## src/rtl/synth_pkg.sv

```systemverilog
// Shared types and constants for the additive voice: LUT geometry, FSM encodings, sine table generator.
// Latency: n/a (compile-time content only).
// Backpressure: n/a.
package synth_pkg;

    // Default sine LUT geometry: depth is 2**SINE_AW entries of SINE_W bits.
    localparam int SINE_AW = 8;
    localparam int SINE_W  = 8;

    // 2*pi in Q30 fixed point, used to build the sine table at elaboration.
    localparam longint TWO_PI_Q30 = 64'sd6746518852;

    typedef enum logic [1:0] {
        ENV_IDLE,
        ENV_ATTACK,
        ENV_SUSTAIN,
        ENV_RELEASE
    } env_state_t;

    typedef enum logic [2:0] {
        FR_IDLE,
        FR_ISSUE,
        FR_ACC,
        FR_SCALE,
        FR_OUT
    } fr_state_t;

    // Offset sine entry: 2**(w-1) + round(( 2**(w-1) - 1 ) * sin(2*pi*idx / 2**aw)).
    // Evaluated with a Q30 Taylor series over a quarter wave so the table is
    // pure integer arithmetic and identical across tools.
    function automatic int sine_entry(input int idx, input int aw, input int w);
        longint n;
        longint j;
        longint x;
        longint x2;
        longint term;
        longint s;
        longint amp;
        longint v;
        n = longint'(1) << aw;
        j = longint'(idx) % (n / 2);
        if (j > n / 4) begin
            j = n / 2 - j;
        end
        x    = (j * TWO_PI_Q30) / n;
        x2   = (x * x) >>> 30;
        term = x;
        s    = x;
        for (int t = 1; t < 12; t++) begin
            term = (term * x2) >>> 30;
            term = -term / longint'((2 * t) * (2 * t + 1));
            s    = s + term;
        end
        if (longint'(idx) >= n / 2) begin
            s = -s;
        end
        amp = (longint'(1) << (w - 1)) - 1;
        v   = (s * amp + (longint'(1) << 29)) >>> 30;
        return int'(v) + (1 << (w - 1));
    endfunction

endpackage

```

## src/rtl/sine_lut.sv

```systemverilog
// Synchronous offset-sine ROM, 2**LUT_AW x AMP_W, one read port.
// Latency: 1 cycle from i_addr to o_dat.
// Backpressure: none; a new address may be presented every cycle.
// Ports: i_clk clock, i_addr read address, o_dat registered table entry.
module sine_lut
    import synth_pkg::*;
#(
    parameter int LUT_AW = SINE_AW,
    parameter int AMP_W  = SINE_W
) (
    input  logic              i_clk,
    input  logic [LUT_AW-1:0] i_addr,
    output logic [AMP_W-1:0]  o_dat
);

    localparam int DEPTH = 1 << LUT_AW;

    logic [AMP_W-1:0] w_rom [DEPTH];

    for (genvar gi = 0; gi < DEPTH; gi++) begin : g_rom
        localparam logic [AMP_W-1:0] ENTRY = AMP_W'(sine_entry(gi, LUT_AW, AMP_W));
        assign w_rom[gi] = ENTRY;
    end

    // Output register only; no reset so the table can map onto block RAM.
    logic [AMP_W-1:0] r_dat;

    always_ff @(posedge i_clk) begin
        r_dat <= w_rom[i_addr];
    end

    assign o_dat = r_dat;

endmodule

```

## src/rtl/additive_voice.sv

```systemverilog
// Additive voice: N_HARM harmonics of one phase accumulator through a shared sine LUT, scaled by an A/S/R envelope.
// Latency: sample_valid pulses N_HARM+3 cycles after each sample tick; one sample every DIV cycles while a note sounds.
// Backpressure: none; sample holds between sample_valid pulses and the consumer must take it within DIV cycles.
// Ports: CLK100MHZ clock, ck_rst async active-low reset, note_on key level, tune_word fundamental increment,
//        harm_en harmonic enables, sample/sample_valid PCM output, active envelope busy, env_level envelope value.
module additive_voice
    import synth_pkg::*;
#(
    parameter int CLK_HZ    = 100000000,
    parameter int SAMPLE_HZ = 48000,
    parameter int N_HARM    = 5,
    parameter int PHASE_W   = 24,
    parameter int LUT_AW    = SINE_AW,
    parameter int AMP_W     = SINE_W,
    parameter int ENV_DIV   = 64
) (
    input  logic                    CLK100MHZ,
    input  logic                    ck_rst,
    input  logic                    note_on,
    input  logic [PHASE_W-1:0]      tune_word,
    input  logic [N_HARM-1:0]       harm_en,
    output logic [AMP_W+N_HARM-1:0] sample,
    output logic                    sample_valid,
    output logic                    active,
    output logic [7:0]              env_level
);

    localparam int DIV    = CLK_HZ / SAMPLE_HZ;
    localparam int DIV_CW = (DIV > 1) ? $clog2(DIV) : 1;
    localparam int ENV_CW = (ENV_DIV > 1) ? $clog2(ENV_DIV) : 1;
    localparam int HK_W   = (N_HARM > 1) ? $clog2(N_HARM) : 1;
    localparam int ACC_W  = AMP_W + N_HARM;

    // ---------------- sample tick ----------------
    logic [DIV_CW-1:0] r_tick_cnt;
    logic              w_tick;

    assign w_tick = (r_tick_cnt == '0);

    always_ff @(posedge CLK100MHZ or negedge ck_rst) begin
        if (!ck_rst) begin
            r_tick_cnt <= '0;
        end else if (r_tick_cnt == DIV_CW'(DIV - 1)) begin
            r_tick_cnt <= '0;
        end else begin
            r_tick_cnt <= r_tick_cnt + DIV_CW'(1);
        end
    end

    // ---------------- envelope and phase ----------------
    env_state_t         r_env_state;
    env_state_t         w_env_state_nxt;
    logic [7:0]         r_env;
    logic [7:0]         w_env_nxt;
    logic [ENV_CW-1:0]  r_env_cnt;
    logic               w_env_step;
    logic [PHASE_W-1:0] r_phase;
    logic [PHASE_W-1:0] w_phase_nxt;

    assign w_env_step = (r_env_cnt == ENV_CW'(ENV_DIV - 1));

    // Key transitions win over level steps; a step is only taken when the
    // state is otherwise unchanged on this tick.
    always_comb begin
        w_env_state_nxt = r_env_state;
        w_env_nxt       = r_env;
        case (r_env_state)
            ENV_IDLE: begin
                if (note_on) begin
                    w_env_state_nxt = ENV_ATTACK;
                end
            end
            ENV_ATTACK: begin
                if (!note_on) begin
                    w_env_state_nxt = ENV_RELEASE;
                end else if (w_env_step) begin
                    if (r_env != 8'hFF) begin
                        w_env_nxt = r_env + 8'd1;
                    end
                    if (w_env_nxt == 8'hFF) begin
                        w_env_state_nxt = ENV_SUSTAIN;
                    end
                end
            end
            ENV_SUSTAIN: begin
                if (!note_on) begin
                    w_env_state_nxt = ENV_RELEASE;
                end
            end
            ENV_RELEASE: begin
                if (note_on) begin
                    w_env_state_nxt = ENV_ATTACK;
                end else if (w_env_step) begin
                    if (r_env != 8'h00) begin
                        w_env_nxt = r_env - 8'd1;
                    end
                    if (w_env_nxt == 8'h00) begin
                        w_env_state_nxt = ENV_IDLE;
                    end
                end
            end
            default: w_env_state_nxt = ENV_IDLE;
        endcase
    end

    // Phase stays parked at zero while silent so every note starts in phase.
    assign w_phase_nxt = (r_env_state == ENV_IDLE) ? '0 : (r_phase + tune_word);

    always_ff @(posedge CLK100MHZ or negedge ck_rst) begin
        if (!ck_rst) begin
            r_env_state <= ENV_IDLE;
            r_env       <= '0;
            r_env_cnt   <= '0;
            r_phase     <= '0;
        end else if (w_tick) begin
            r_env_state <= w_env_state_nxt;
            r_env       <= w_env_nxt;
            r_phase     <= w_phase_nxt;
            if ((w_env_state_nxt != r_env_state) || w_env_step) begin
                r_env_cnt <= '0;
            end else begin
                r_env_cnt <= r_env_cnt + ENV_CW'(1);
            end
        end
    end

    // ---------------- frame sequencer ----------------
    fr_state_t          r_fr_state;
    logic [PHASE_W-1:0] r_hp;
    logic [HK_W-1:0]    r_k;
    logic               r_rd_vld;
    logic [HK_W-1:0]    r_rd_k;
    logic [ACC_W-1:0]   r_acc;
    logic [ACC_W-1:0]   r_sample;
    logic               r_sample_vld;
    logic               w_fr_start;
    logic [LUT_AW-1:0]  w_lut_addr;
    logic [AMP_W-1:0]   w_lut_dat;
    logic [ACC_W+7:0]   w_prod;
    logic [ACC_W-1:0]   w_scaled;

    // Frames run whenever the envelope is, or is about to become, non-idle;
    // the tick that drops to idle still produces a final zero-level sample.
    assign w_fr_start = w_tick && ((r_env_state != ENV_IDLE) || (w_env_state_nxt != ENV_IDLE));
    assign w_lut_addr = r_hp[PHASE_W-1 -: LUT_AW];
    assign w_prod     = (ACC_W + 8)'(r_acc) * (ACC_W + 8)'(r_env);
    assign w_scaled   = ACC_W'(w_prod >> 8);

    sine_lut #(
        .LUT_AW (LUT_AW),
        .AMP_W  (AMP_W)
    ) u_sine_lut (
        .i_clk  (CLK100MHZ),
        .i_addr (w_lut_addr),
        .o_dat  (w_lut_dat)
    );

    always_ff @(posedge CLK100MHZ or negedge ck_rst) begin
        if (!ck_rst) begin
            r_fr_state   <= FR_IDLE;
            r_hp         <= '0;
            r_k          <= '0;
            r_rd_vld     <= 1'b0;
            r_rd_k       <= '0;
            r_acc        <= '0;
            r_sample     <= '0;
            r_sample_vld <= 1'b0;
        end else begin
            // LUT data lags the issued address by one cycle; r_rd_* tracks
            // which harmonic is on the LUT output right now.
            r_rd_vld     <= (r_fr_state == FR_ISSUE);
            r_rd_k       <= r_k;
            r_sample_vld <= (r_fr_state == FR_SCALE);
            if (r_rd_vld && harm_en[r_rd_k]) begin
                r_acc <= r_acc + (ACC_W'(w_lut_dat) >> r_rd_k);
            end
            case (r_fr_state)
                FR_IDLE: begin
                    if (w_fr_start) begin
                        r_hp       <= w_phase_nxt;
                        r_acc      <= '0;
                        r_k        <= '0;
                        r_fr_state <= FR_ISSUE;
                    end
                end
                FR_ISSUE: begin
                    // hp walks k*phase for k = 1..N_HARM.
                    r_hp <= r_hp + r_phase;
                    r_k  <= r_k + HK_W'(1);
                    if (r_k == HK_W'(N_HARM - 1)) begin
                        r_fr_state <= FR_ACC;
                    end
                end
                FR_ACC: begin
                    r_fr_state <= FR_SCALE;
                end
                FR_SCALE: begin
                    r_sample   <= w_scaled;
                    r_fr_state <= FR_OUT;
                end
                FR_OUT: begin
                    r_fr_state <= FR_IDLE;
                end
                default: begin
                    r_fr_state <= FR_IDLE;
                end
            endcase
        end
    end

    assign sample       = r_sample;
    assign sample_valid = r_sample_vld;
    assign active       = (r_env_state != ENV_IDLE);
    assign env_level    = r_env;

endmodule

```

## config.mk

```make
export PLATFORM = ihp-sg13g2
export DESIGN_NAME = additive_voice
export DESIGN_NICKNAME = d
export VERILOG_FILES = /design/src/rtl/synth_pkg.sv /design/src/rtl/sine_lut.sv /design/src/rtl/additive_voice.sv
export SDC_FILE = /design/constraint.sdc
export NUM_CORES = 1
export LEC_CHECK = 0
export BUFFER_PORTS_ARGS = -buffer_cell sg13g2_buf_2
export CORE_UTILIZATION = 65
export CTS_BUF_LIST = sg13g2_buf_4
export CTS_CLUSTER_DIAMETER = 100
export CTS_CLUSTER_SIZE = 7
export DETAILED_ROUTE_END_ITERATION = 8
export GPL_TIMING_DRIVEN = 0
export HOLD_SLACK_MARGIN = 0.15
export PLACE_DENSITY = 0.84
export REMOVE_ABC_BUFFERS = 1
export SETUP_SLACK_MARGIN = 0.15
export SKIP_CTS_REPAIR_TIMING = 1
export SLEW_MARGIN = 30
export SYNTH_ARGS = -nofsm -noshare
export SYNTH_HDL_FRONTEND = slang
export SYNTH_SLANG_ARGS = --single-unit
export TNS_END_PERCENT = 30
```

## constraint.sdc

```tcl
create_clock -name CLK100MHZ -period 3.7 [get_ports CLK100MHZ]
set_input_delay 0.555 -clock CLK100MHZ [delete_from_list [all_inputs] [get_ports CLK100MHZ]]
set_output_delay 0.555 -clock CLK100MHZ [all_outputs]
set_load 0.03 [all_outputs]
```

==> run metrics, run 1 <==
status complete, but fails checks; failing checks fanout limit; PnR worst setup slack 0.273 ns; CTS Buffer Depth 3; Psw 3.70 mW; CP startpoint kind flop; Seq/Total Area, Yosys 23.7%; Rel. slew slack 82.8%; Crit Path Max Fanout 8; post-route insts no fill 2198; Net Sw Frac 44.2%; Worst Path Arrival 3.68 ns; Worst-path clk slew 0.04 ns; Post-Route Skew 0.0172 ns; Die W 231 um; Worst Tran Pin Value 0.432 ns; flop and latch count out of synthesis 121; synth warn 1; largest area contributor in the netlist dfrbpq_1; Post-Syn Area 25100 sq um; Hold Fails Final Rpt 0; CP bufs+invs 7; dpl cell area 25000 sq um; RR Endpoint sample[11]$_DFFE_PN0P_; Final min period 3.43 ns; via count 14800; layout cell share with drive strength beyond 1 6.73%; R2R Setup Slk 0.27 ns; clock share of power 10.6%; class of the worst hold path flop to flop; per-cell routed wire length 24.0 um; combinational share of power 62.4%; HPWL after DPL 40600 um; Layout area overhead 4.08%; setup violators final 0; commonest non-fill, non-tap cells in the layout 288 x nand2_1, 258 x o21ai_1, 204 x buf_1, 198 x nor2_1, 187 x xnor2_1; Crit Path Category flop to flop; CP top delay family compound AO/OA/AOI/OAI gates; # placed instances 2109; VDD IR-drop max 7590 uV; CP Data Required Time 3.95 ns; # nets final 2225; WL final 52800 um; Int Pwr 4.68 mW; pins over their slew limit 0; hold path cells 0; Initial DRT Pass Iterations 8; ranking of synthesized cells by area dfrbpq_1 24%, xnor2_1 11%, o21ai_1 9.3%; Core ar. 37800 sq um; fmax 0.292 GHz; reg-to-reg startpoint r_acc[2]$_DFF_PN0_; fin crit share 92.6%; Routability Congestion 0.501; area share of the largest cell type after synthesis 23.7%; RSZ-0062 raised after global routing no; first-pass GRT wire length 84400 um; gr usage total 12.5%; Clock Tree Root buf_4; Hold Slack 0.238 ns; Die H 231 um; grt ovf 0; largest net degree at the start of global routing 17; Worst-Skew Late Latency 0.39 ns; CTS Buf Count 49; ANT cells 0; slowest stage delay, CP 0.19 ns; endpoint class of the critical path flop; leakage 861 nW; DIE AREA 53500 sq um; max-fanout violation count 1; port buffer count 54; Vias/cell 6.75; I/O pins 55; vias in the first global route 13700; Sink Count 121; Maximum Capacitance Violations 0; commonest non-fill, non-tap cell in the layout nand2_1; pre-CTS setup slack -0.146 ns; P per Cell Area 321 nW/um^2; Avg Cell Area, Syn 12.0 sq um; initial core utilization 66.4%; H-tree depth 5; worst hold start r_k[2]$_DFFE_PN0P_; site row count 51; slowest CP cell dfrbpq_1; drt drc 0; post-route cell area 26100 sq um; Reg2Reg Depth 25; Synth cell types 37; sequential power share 27.1%; most used cell along the critical path buf_2; CTS tree done; initial antenna violation count 0; antenna-violating nets left 0; initial DRC count 1279; Hold EP r_rd_k[2]$_DFF_PN0_; TAP cells 0; Synth Instances 2082
==> cells in the mapped netlist, drive strengths merged <==
cell,instances
xor2,66
nand3b,15
nor2b,29
a22oi,59
tiehi,1
mux2,18
mux4,7
a221oi,44
nand2b,37
or4,5
and2,55
or3,3
a21o,37
nand4,20
nand2,295
xnor2,187
o21ai,258
dfrbpq,121
nor4,19
inv,73
and3,9
or2,50
nor2,198
nand3,57
buf,229
and4,6
nor3,24
a21oi,160
==> cells by family after synthesis <==
group           share of synthesized area (%)
compound gates                           22.2
other cells                            0.0290
flops                                    23.7
mux                                      2.37
buf+inv                                  9.69
simple gates                             27.4
xor+xnor                                 14.7
==> layer usage <==
layer   wire, um  up-vias  global-route usage (%)
Metal4      4890       20                   0.705
Metal5       105        -                       0
Metal2     26400     6662                    32.7
Metal3     21400      857                    18.4
Metal1         -     7308                       -
==> registers in the layout (all words and copies together) (netlist names), 3 cells and up <==
register,flops
r_acc,13
env_level,8
r_env_cnt,6
r_hp,24
r_rd_k,3
sample,13
u_sine_lut.o_dat,8
r_fr_state,3
r_k,3
r_phase,24
r_tick_cnt,12
==> per-stage QoR <==
stage          total power, mW  setup TNS (ns)  utilization, %
6_report                  8.38               0            69.1
5_1_grt                   8.97               0            69.1
4_1_cts                   8.01          -0.650            68.2
3_5_place_dp              7.13          -0.556            66.2
3_3_place_gp              6.74           -5.70            62.4
2_1_floorplan             5.98               0               -
==> how the worst max path moves through the flow <==
| stage | startpoint | depth (start not counted) | slack [ns] | end |
|---|---|---|---|---|
| 2_1_floorplan | env_level[3]$_DFFE_PN0P_ | 18 | 0.44 | sample[10]$_DFFE_PN0P_ |
| 3_3_place_gp | r_tick_cnt[4]$_DFF_PN0_ | 10 | -0.83 | r_hp[19]$_DFFE_PN0P_ |
| 3_5_place_dp | env_level[3]$_DFFE_PN0P_ | 21 | -0.15 | sample[10]$_DFFE_PN0P_ |
| 4_1_cts | env_level[3]$_DFFE_PN0P_ | 21 | -0.17 | sample[10]$_DFFE_PN0P_ |
| 5_1_grt | r_acc[1]$_DFF_PN0_ | 24 | 0.03 | sample[11]$_DFFE_PN0P_ |
| 6_report | r_acc[2]$_DFF_PN0_ | 25 | 0.27 | sample[11]$_DFFE_PN0P_ |
==> power by group through the flow <==
stage | logic [mW] | registers (mW) | clock network (mW)
5_1_grt | 5.73 | 2.29 | 0.951
2_1_floorplan | 3.44 | 2.54 | 0
3_5_place_dp | 4.84 | 2.28 | 0
4_1_cts | 4.86 | 2.27 | 0.879
6_report | 5.22 | 2.27 | 0.884
3_3_place_gp | 4.08 | 2.66 | 0
==> cell type report <==
class	count	area, sq um
tie cells	8	58.1
multi-input cells	1658	16700
clock buffers	49	711
fillers	1907	11700
clock inverters	7	38.1
inverters	73	399
flip-flops and latches	121	5930
repair buffers	282	2220
Power figures use the tool's default switching activity.
==> run 2, diff against run 1 <==
--- a/config.mk
+++ b/config.mk
@@ -6,14 +6,17 @@
 export NUM_CORES = 1
 export LEC_CHECK = 0
 export BUFFER_PORTS_ARGS = -buffer_cell sg13g2_buf_2
-export CORE_UTILIZATION = 65
+export CELL_PAD_IN_SITES_DETAIL_PLACEMENT = 1
+export CELL_PAD_IN_SITES_GLOBAL_PLACEMENT = 1
+export CORE_ASPECT_RATIO = 0.9
+export CORE_UTILIZATION = 50
 export CTS_BUF_LIST = sg13g2_buf_4
 export CTS_CLUSTER_DIAMETER = 100
 export CTS_CLUSTER_SIZE = 7
 export DETAILED_ROUTE_END_ITERATION = 8
 export GPL_TIMING_DRIVEN = 0
 export HOLD_SLACK_MARGIN = 0.15
-export PLACE_DENSITY = 0.84
+export PLACE_DENSITY_LB_ADDON = 0.1
 export REMOVE_ABC_BUFFERS = 1
 export SETUP_SLACK_MARGIN = 0.15
 export SKIP_CTS_REPAIR_TIMING = 1
@@ -21,4 +24,4 @@
 export SYNTH_ARGS = -nofsm -noshare
 export SYNTH_HDL_FRONTEND = slang
 export SYNTH_SLANG_ARGS = --single-unit
-export TNS_END_PERCENT = 30
+export TNS_END_PERCENT = 100
==> run 2 against run 1 <==
The flow still finishes with violations (fanout limit). Global-route usage down 0.98 points. Sequential power hardly changed. Worst hold slack improved by 0.0019 ns. Combinational power is 4.6% higher. Total power increased by 2.9%. Clock skew down 0.0011 ns. Final area is 0.22% higher. Core utilization down 16 points. Worst setup slack improved by 0.029 ns. Final cell count up 0.23%. Critical path depth down 1. First-iteration DRC count shrank 32%. Critical path type unchanged. Highest routed layer unchanged.
==> run metrics, run 2 (synthesis results as in run 1) <==
ANT cells 0; CP Data Required Time 3.96 ns; I/O pins 55; setup violators final 0; gr usage total 11.6%; initial DRC count 864; Worst-path clk slew 0.04 ns; Die H 247 um; vias in the first global route 14600; Clock Tree Root buf_4; layout cell share with drive strength beyond 1 6.67%; class of the worst hold path flop to flop; Worst-Skew Late Latency 0.39 ns; # placed instances 2111; status complete, but fails checks; Sink Count 121; register area 5930 sq um; Final min period 3.40 ns; Layout area overhead 4.31%; P per Cell Area 330 nW/um^2; hold path cells 0; CP startpoint kind flop; DIE AREA 67000 sq um; Crit Path Category flop to flop; Vias/cell 6.54; post-route cell area 26100 sq um; biggest regs r_hp: 24 flops, r_phase: 24 flops; initial core utilization 51.1%; endpoint class of the critical path flop; leakage 1300 nW; Metal4 wire length 2540 um; TAP cells 0; Metal2 GRT Util 29.7%; dpl cell area 25000 sq um; fmax 0.294 GHz; HPWL after DPL 47500 um; WL final 60400 um; GR peak layer Metal2; max-fanout violation count 1; grt ovf 0; drt drc 0; first-pass GRT wire length 95100 um; largest net degree at the start of global routing 17; antenna-violating nets left 0; Worst Tran Pin Value 0.542 ns; Metal3 Use GR 17.5%; initial antenna violation count 0; Worst Path Arrival 3.66 ns; Reg2Reg Depth 24; GRT Metal4 Usage 0.286%; commonest non-fill, non-tap cells in the layout 287 x nand2_1, 258 x o21ai_1, 209 x buf_1, 198 x nor2_1, 187 x xnor2_1; pins over their slew limit 0; commonest non-fill, non-tap cell in the layout nand2_1; CTS Buffer Depth 3; via count 14400; RSZ-0062 raised after global routing no; CTS tree done; Rel. slew slack 78.4%; port buffer count 54; H-tree depth 5; Die W 271 um; post-route insts no fill 2203; failing checks fanout limit; Initial DRT Pass Iterations 5; Core ar. 49000 sq um; Crit Path Max Fanout 8; fin crit share 91.8%; area occupied by multi-input gates 16700 sq um; CTS Buf Count 49; Maximum Capacitance Violations 0; Routability Congestion 0.480; per-cell routed wire length 27.4 um; # fillers 3736; Post-Route Skew 0.0161 ns; Metal3 routed WL 25100 um; Hold Fails Final Rpt 0; VDD IR-drop max 8500 uV; Metal2 WL 32700 um; site row count 55; # nets final 2230
-- run 2: cell types whose count changed in the layout (fill, tap and decap cells not counted), moves of 2 or more --
cell | before | now
buf_1 | 204 | 209
buf_2 | 72 | 68
buf_4 | 55 | 58
nor3_1 | 21 | 23
nor3_2 | 3 | 1
-- run 2: worst paths after layout --
path	from	to	slack, ns
worst min-delay path	r_k[2]$_DFFE_PN0P_	r_rd_k[2]$_DFF_PN0_	0.24
min in group asynchronous	ck_rst	sample_valid$_DFF_PN0_	0.58
max in group asynchronous	ck_rst	env_level[0]$_DFFE_PN0P_	2.50
worst max-delay path	r_acc[2]$_DFF_PN0_	sample[8]$_DFFE_PN0P_	0.30
worst max register to register	r_acc[2]$_DFF_PN0_	sample[8]$_DFFE_PN0P_	0.30
worst min register to register	r_k[2]$_DFFE_PN0P_	r_rd_k[2]$_DFF_PN0_	0.24
-- run 2: metrics by stage --
step | worst slack, ns | utilization, % | hold WS [ns] | total power [mW] | setup TNS (ns)
after floorplan | 0.441 | - | 0.214 | 5.98 | 0
after detailed placement | -0.358 | 51.0 | 0.230 | 7.30 | -1.82
after global routing | 0.0521 | 53.4 | 0.257 | 9.25 | 0
after global placement | -1.11 | 48.1 | 0.225 | 6.92 | -11.36
after CTS | -0.361 | 52.6 | 0.239 | 8.19 | -1.86
final | 0.302 | 53.4 | 0.240 | 8.62 | 0
-- run 2: worst max-delay path: stages, from the launching register on --
cell and delay, ns:
dfrbpq_1 0.17, buf_1 0.14, buf_1 0.23, nand2_1 0.12
and2_1 0.10, o21ai_1 0.17, xor2_1 0.18, xnor2_1 0.16
xnor2_1 0.17, xnor2_1 0.18, buf_2 0.13, buf_1 0.07
a21oi_1 0.03, a21o_1 0.12, nor3_2 0.12, o21ai_1 0.14
a221oi_1 0.15, buf_2 0.13, o21ai_1 0.07, buf_4 0.10
o21ai_1 0.12, and2_1 0.15, a221oi_1 0.11, xor2_1 0.13
o21ai_1 0.10
-- run 2: area by class of cell --
type,instances,area share (%)
clock inverters,7,0.146
tie cells,8,0.222
repair buffers,287,8.75
clock buffers,49,2.72
multi-input cells,1658,64.0
flip-flops and latches,121,22.7
inverters,73,1.53
-- run 2: metal layers --
layer	part of all wire [%]	vias to the layer above
Metal3	42	393
Metal2	54	6692
Metal1	-	7324
Metal5	0.018	-
Metal4	4.2	4
-- run 2: power by group --
part | switching (mW) | internal (mW)
Clock | 0.396 | 0.488
Combinational | 3.33 | 2.13
Sequential | 0.147 | 2.12
Total | 3.88 | 4.74
==> run 3, diff against run 2 <==
--- a/config.mk
+++ b/config.mk
@@ -16,7 +16,7 @@
 export DETAILED_ROUTE_END_ITERATION = 8
 export GPL_TIMING_DRIVEN = 0
 export HOLD_SLACK_MARGIN = 0.15
-export PLACE_DENSITY_LB_ADDON = 0.1
+export PLACE_DENSITY = 0.86
 export REMOVE_ABC_BUFFERS = 1
 export SETUP_SLACK_MARGIN = 0.15
 export SKIP_CTS_REPAIR_TIMING = 1
==> constraint.sdc (replaced) <==
create_clock -name CLK100MHZ -period 3.7 [get_ports CLK100MHZ]
set_input_delay 0.74 -clock CLK100MHZ [delete_from_list [all_inputs] [get_ports CLK100MHZ]]
set_output_delay 0.74 -clock CLK100MHZ [all_outputs]
set_load 0.03 [all_outputs]
==> run 3 against run 2 <==
The flow still finishes with violations (fanout limit). Critical path depth unchanged. Sequential share of layout area decreased by 0.086 points. Worst setup slack got worse by 0.069 ns. Count of clock-buffer cells in the layout unchanged.
==> run metrics, run 3 (synthesis results as in run 1) <==
grt ovf 0; Final min period 3.47 ns; CTS tree done; Rel. slew slack 82.6%; status complete, but fails checks; largest net degree at the start of global routing 17; biggest regs r_hp: 24 flops, r_phase: 24 flops; pre-CTS setup slack -0.465 ns; Int Pwr 4.73 mW; WL final 62600 um; P per Cell Area 330 nW/um^2; fin crit share 93.7%; setup violators final 0; TAP cells 0; vias in the first global route 14700; Metal4 wire length 3230 um; Core ar. 49000 sq um; Hold Fails Final Rpt 0; class of the worst hold path flop to flop; Worst-path clk slew 0.04 ns; clock share of power 10.2%; CP startpoint kind flop; Die H 247 um; CTS Buffer Depth 3; Worst Path Arrival 3.72 ns; Crit Path Category flop to flop; Clock Tree Root buf_4; site row count 55; PnR worst setup slack 0.233 ns; layout cell share with drive strength beyond 1 7.37%; port buffer count 54; Sink Count 121; # nets final 2240; ANT cells 0; pins over their slew limit 0; H-tree depth 5; CTS Buf Count 49; Worst-Skew Late Latency 0.39 ns; Die W 271 um; initial core utilization 51.1%; I/O pins 55; Initial DRT Pass Iterations 5; via count 15000; initial antenna violation count 0; Routability Congestion 0.487; endpoint class of the critical path flop; Post-Route Skew 0.0151 ns; Worst Tran Pin Value 0.436 ns; dpl cell area 25000 sq um; Vias/cell 6.79; HPWL after DPL 48300 um; commonest non-fill, non-tap cell in the layout nand2_1; gr usage total 11.8%; drt drc 0; post-route insts no fill 2213; per-cell routed wire length 28.3 um; Hold Slack 0.240 ns; Metal2 WL 33100 um; leakage 1270 nW; VDD IR-drop max 6460 uV; Crit Path Max Fanout 8; failing checks fanout limit; sequential power share 26.4%; first-pass GRT wire length 97700 um; Maximum Capacitance Violations 0; Layout area overhead 4.77%; CP Data Required Time 3.96 ns; antenna-violating nets left 0; max-fanout violation count 1; Net Sw Frac 45.4%; DIE AREA 67000 sq um; Metal3 routed WL 26300 um; fmax 0.288 GHz; # placed instances 2106; combinational share of power 63.4%; commonest non-fill, non-tap cells in the layout 288 x nand2_1, 258 x o21ai_1, 209 x buf_1, 198 x nor2_1, 187 x xnor2_1; post-route cell area 26300 sq um; initial DRC count 1149; Psw 3.93 mW
==> run 3: cell count changes in the layout (fill, tap and decap cells not counted), sizes merged <==
cell,before,now
buf,336,346
==> run 3: per-layer routing <==
metal | up-vias | part of all wire (%) | track usage (%)
Metal1 | 7333 | - | -
Metal2 | 7085 | 53 | 30.3
Metal3 | 591 | 42 | 18.0
Metal4 | 10 | 5.2 | 0.210
Metal5 | - | 0.094 | 0
==> run 3: critical path, cell delays in order, from the launching register on <==
cell and delay, ns:
dfrbpq_1 0.21, buf_2 0.16, buf_4 0.17, nand2_2 0.06, xor2_1 0.10, xnor2_1 0.12
buf_1 0.14, xnor2_1 0.29, o21ai_1 0.20, buf_1 0.13, or2_1 0.13, a221oi_1 0.14
a21o_1 0.15, nor3_2 0.05, o21ai_1 0.17, a221oi_1 0.12, buf_2 0.12, o21ai_1 0.09
buf_2 0.13, buf_2 0.10, nor4_2 0.05, nor4_2 0.19, a21oi_2 0.12, xnor2_1 0.11
o21ai_1 0.08
==> run 3: cell type report <==
| cell class | instances | area [sq um] |
|---|---|---|
| clock buffer | 49 | 711 |
| timing repair buffer | 297 | 2370 |
| multi-input combinational | 1658 | 16800 |
| inverter | 73 | 399 |
| fill | 3768 | 22700 |
| tie | 8 | 58.1 |
| clock inverter | 7 | 38.1 |
| sequential | 121 | 5930 |
==> run 3: power groups by stage <==
stage	clock (mW)	combinational [mW]	sequential, mW
floorplan	0	3.44	2.54
global placement	0	4.18	2.68
detailed placement	0	5.02	2.30
CTS	0.888	5.04	2.28
global route	0.956	5.98	2.31
finish	0.882	5.48	2.29
==> run 3: per-stage QoR <==
step | power [mW] | util, % | TNS (ns)
after floorplan | 5.98 | - | 0
after global placement | 6.86 | 48.1 | -6.02
after detailed placement | 7.32 | 51.0 | -2.69
after CTS | 8.21 | 52.5 | -2.30
after global routing | 9.25 | 53.6 | -0.183
final | 8.65 | 53.6 | 0
==> run 3: worst paths after layout <==
| path | to | from | cells past startpoint | slack [ns] |
|---|---|---|---|---|
| max | sample[11]$_DFFE_PN0P_ | r_acc[2]$_DFF_PN0_ | 24 | 0.23 |
| min in group asynchronous | r_phase[8]$_DFFE_PN0P_ | ck_rst | 2 | 0.71 |
| max in group asynchronous | r_rd_k[1]$_DFF_PN0_ | ck_rst | 5 | 2.00 |
| min | r_rd_k[2]$_DFF_PN0_ | r_k[2]$_DFFE_PN0P_ | 0 | 0.24 |
| min reg2reg | r_rd_k[2]$_DFF_PN0_ | r_k[2]$_DFFE_PN0P_ | 0 | 0.24 |
| max reg2reg | sample[11]$_DFFE_PN0P_ | r_acc[2]$_DFF_PN0_ | 24 | 0.23 |
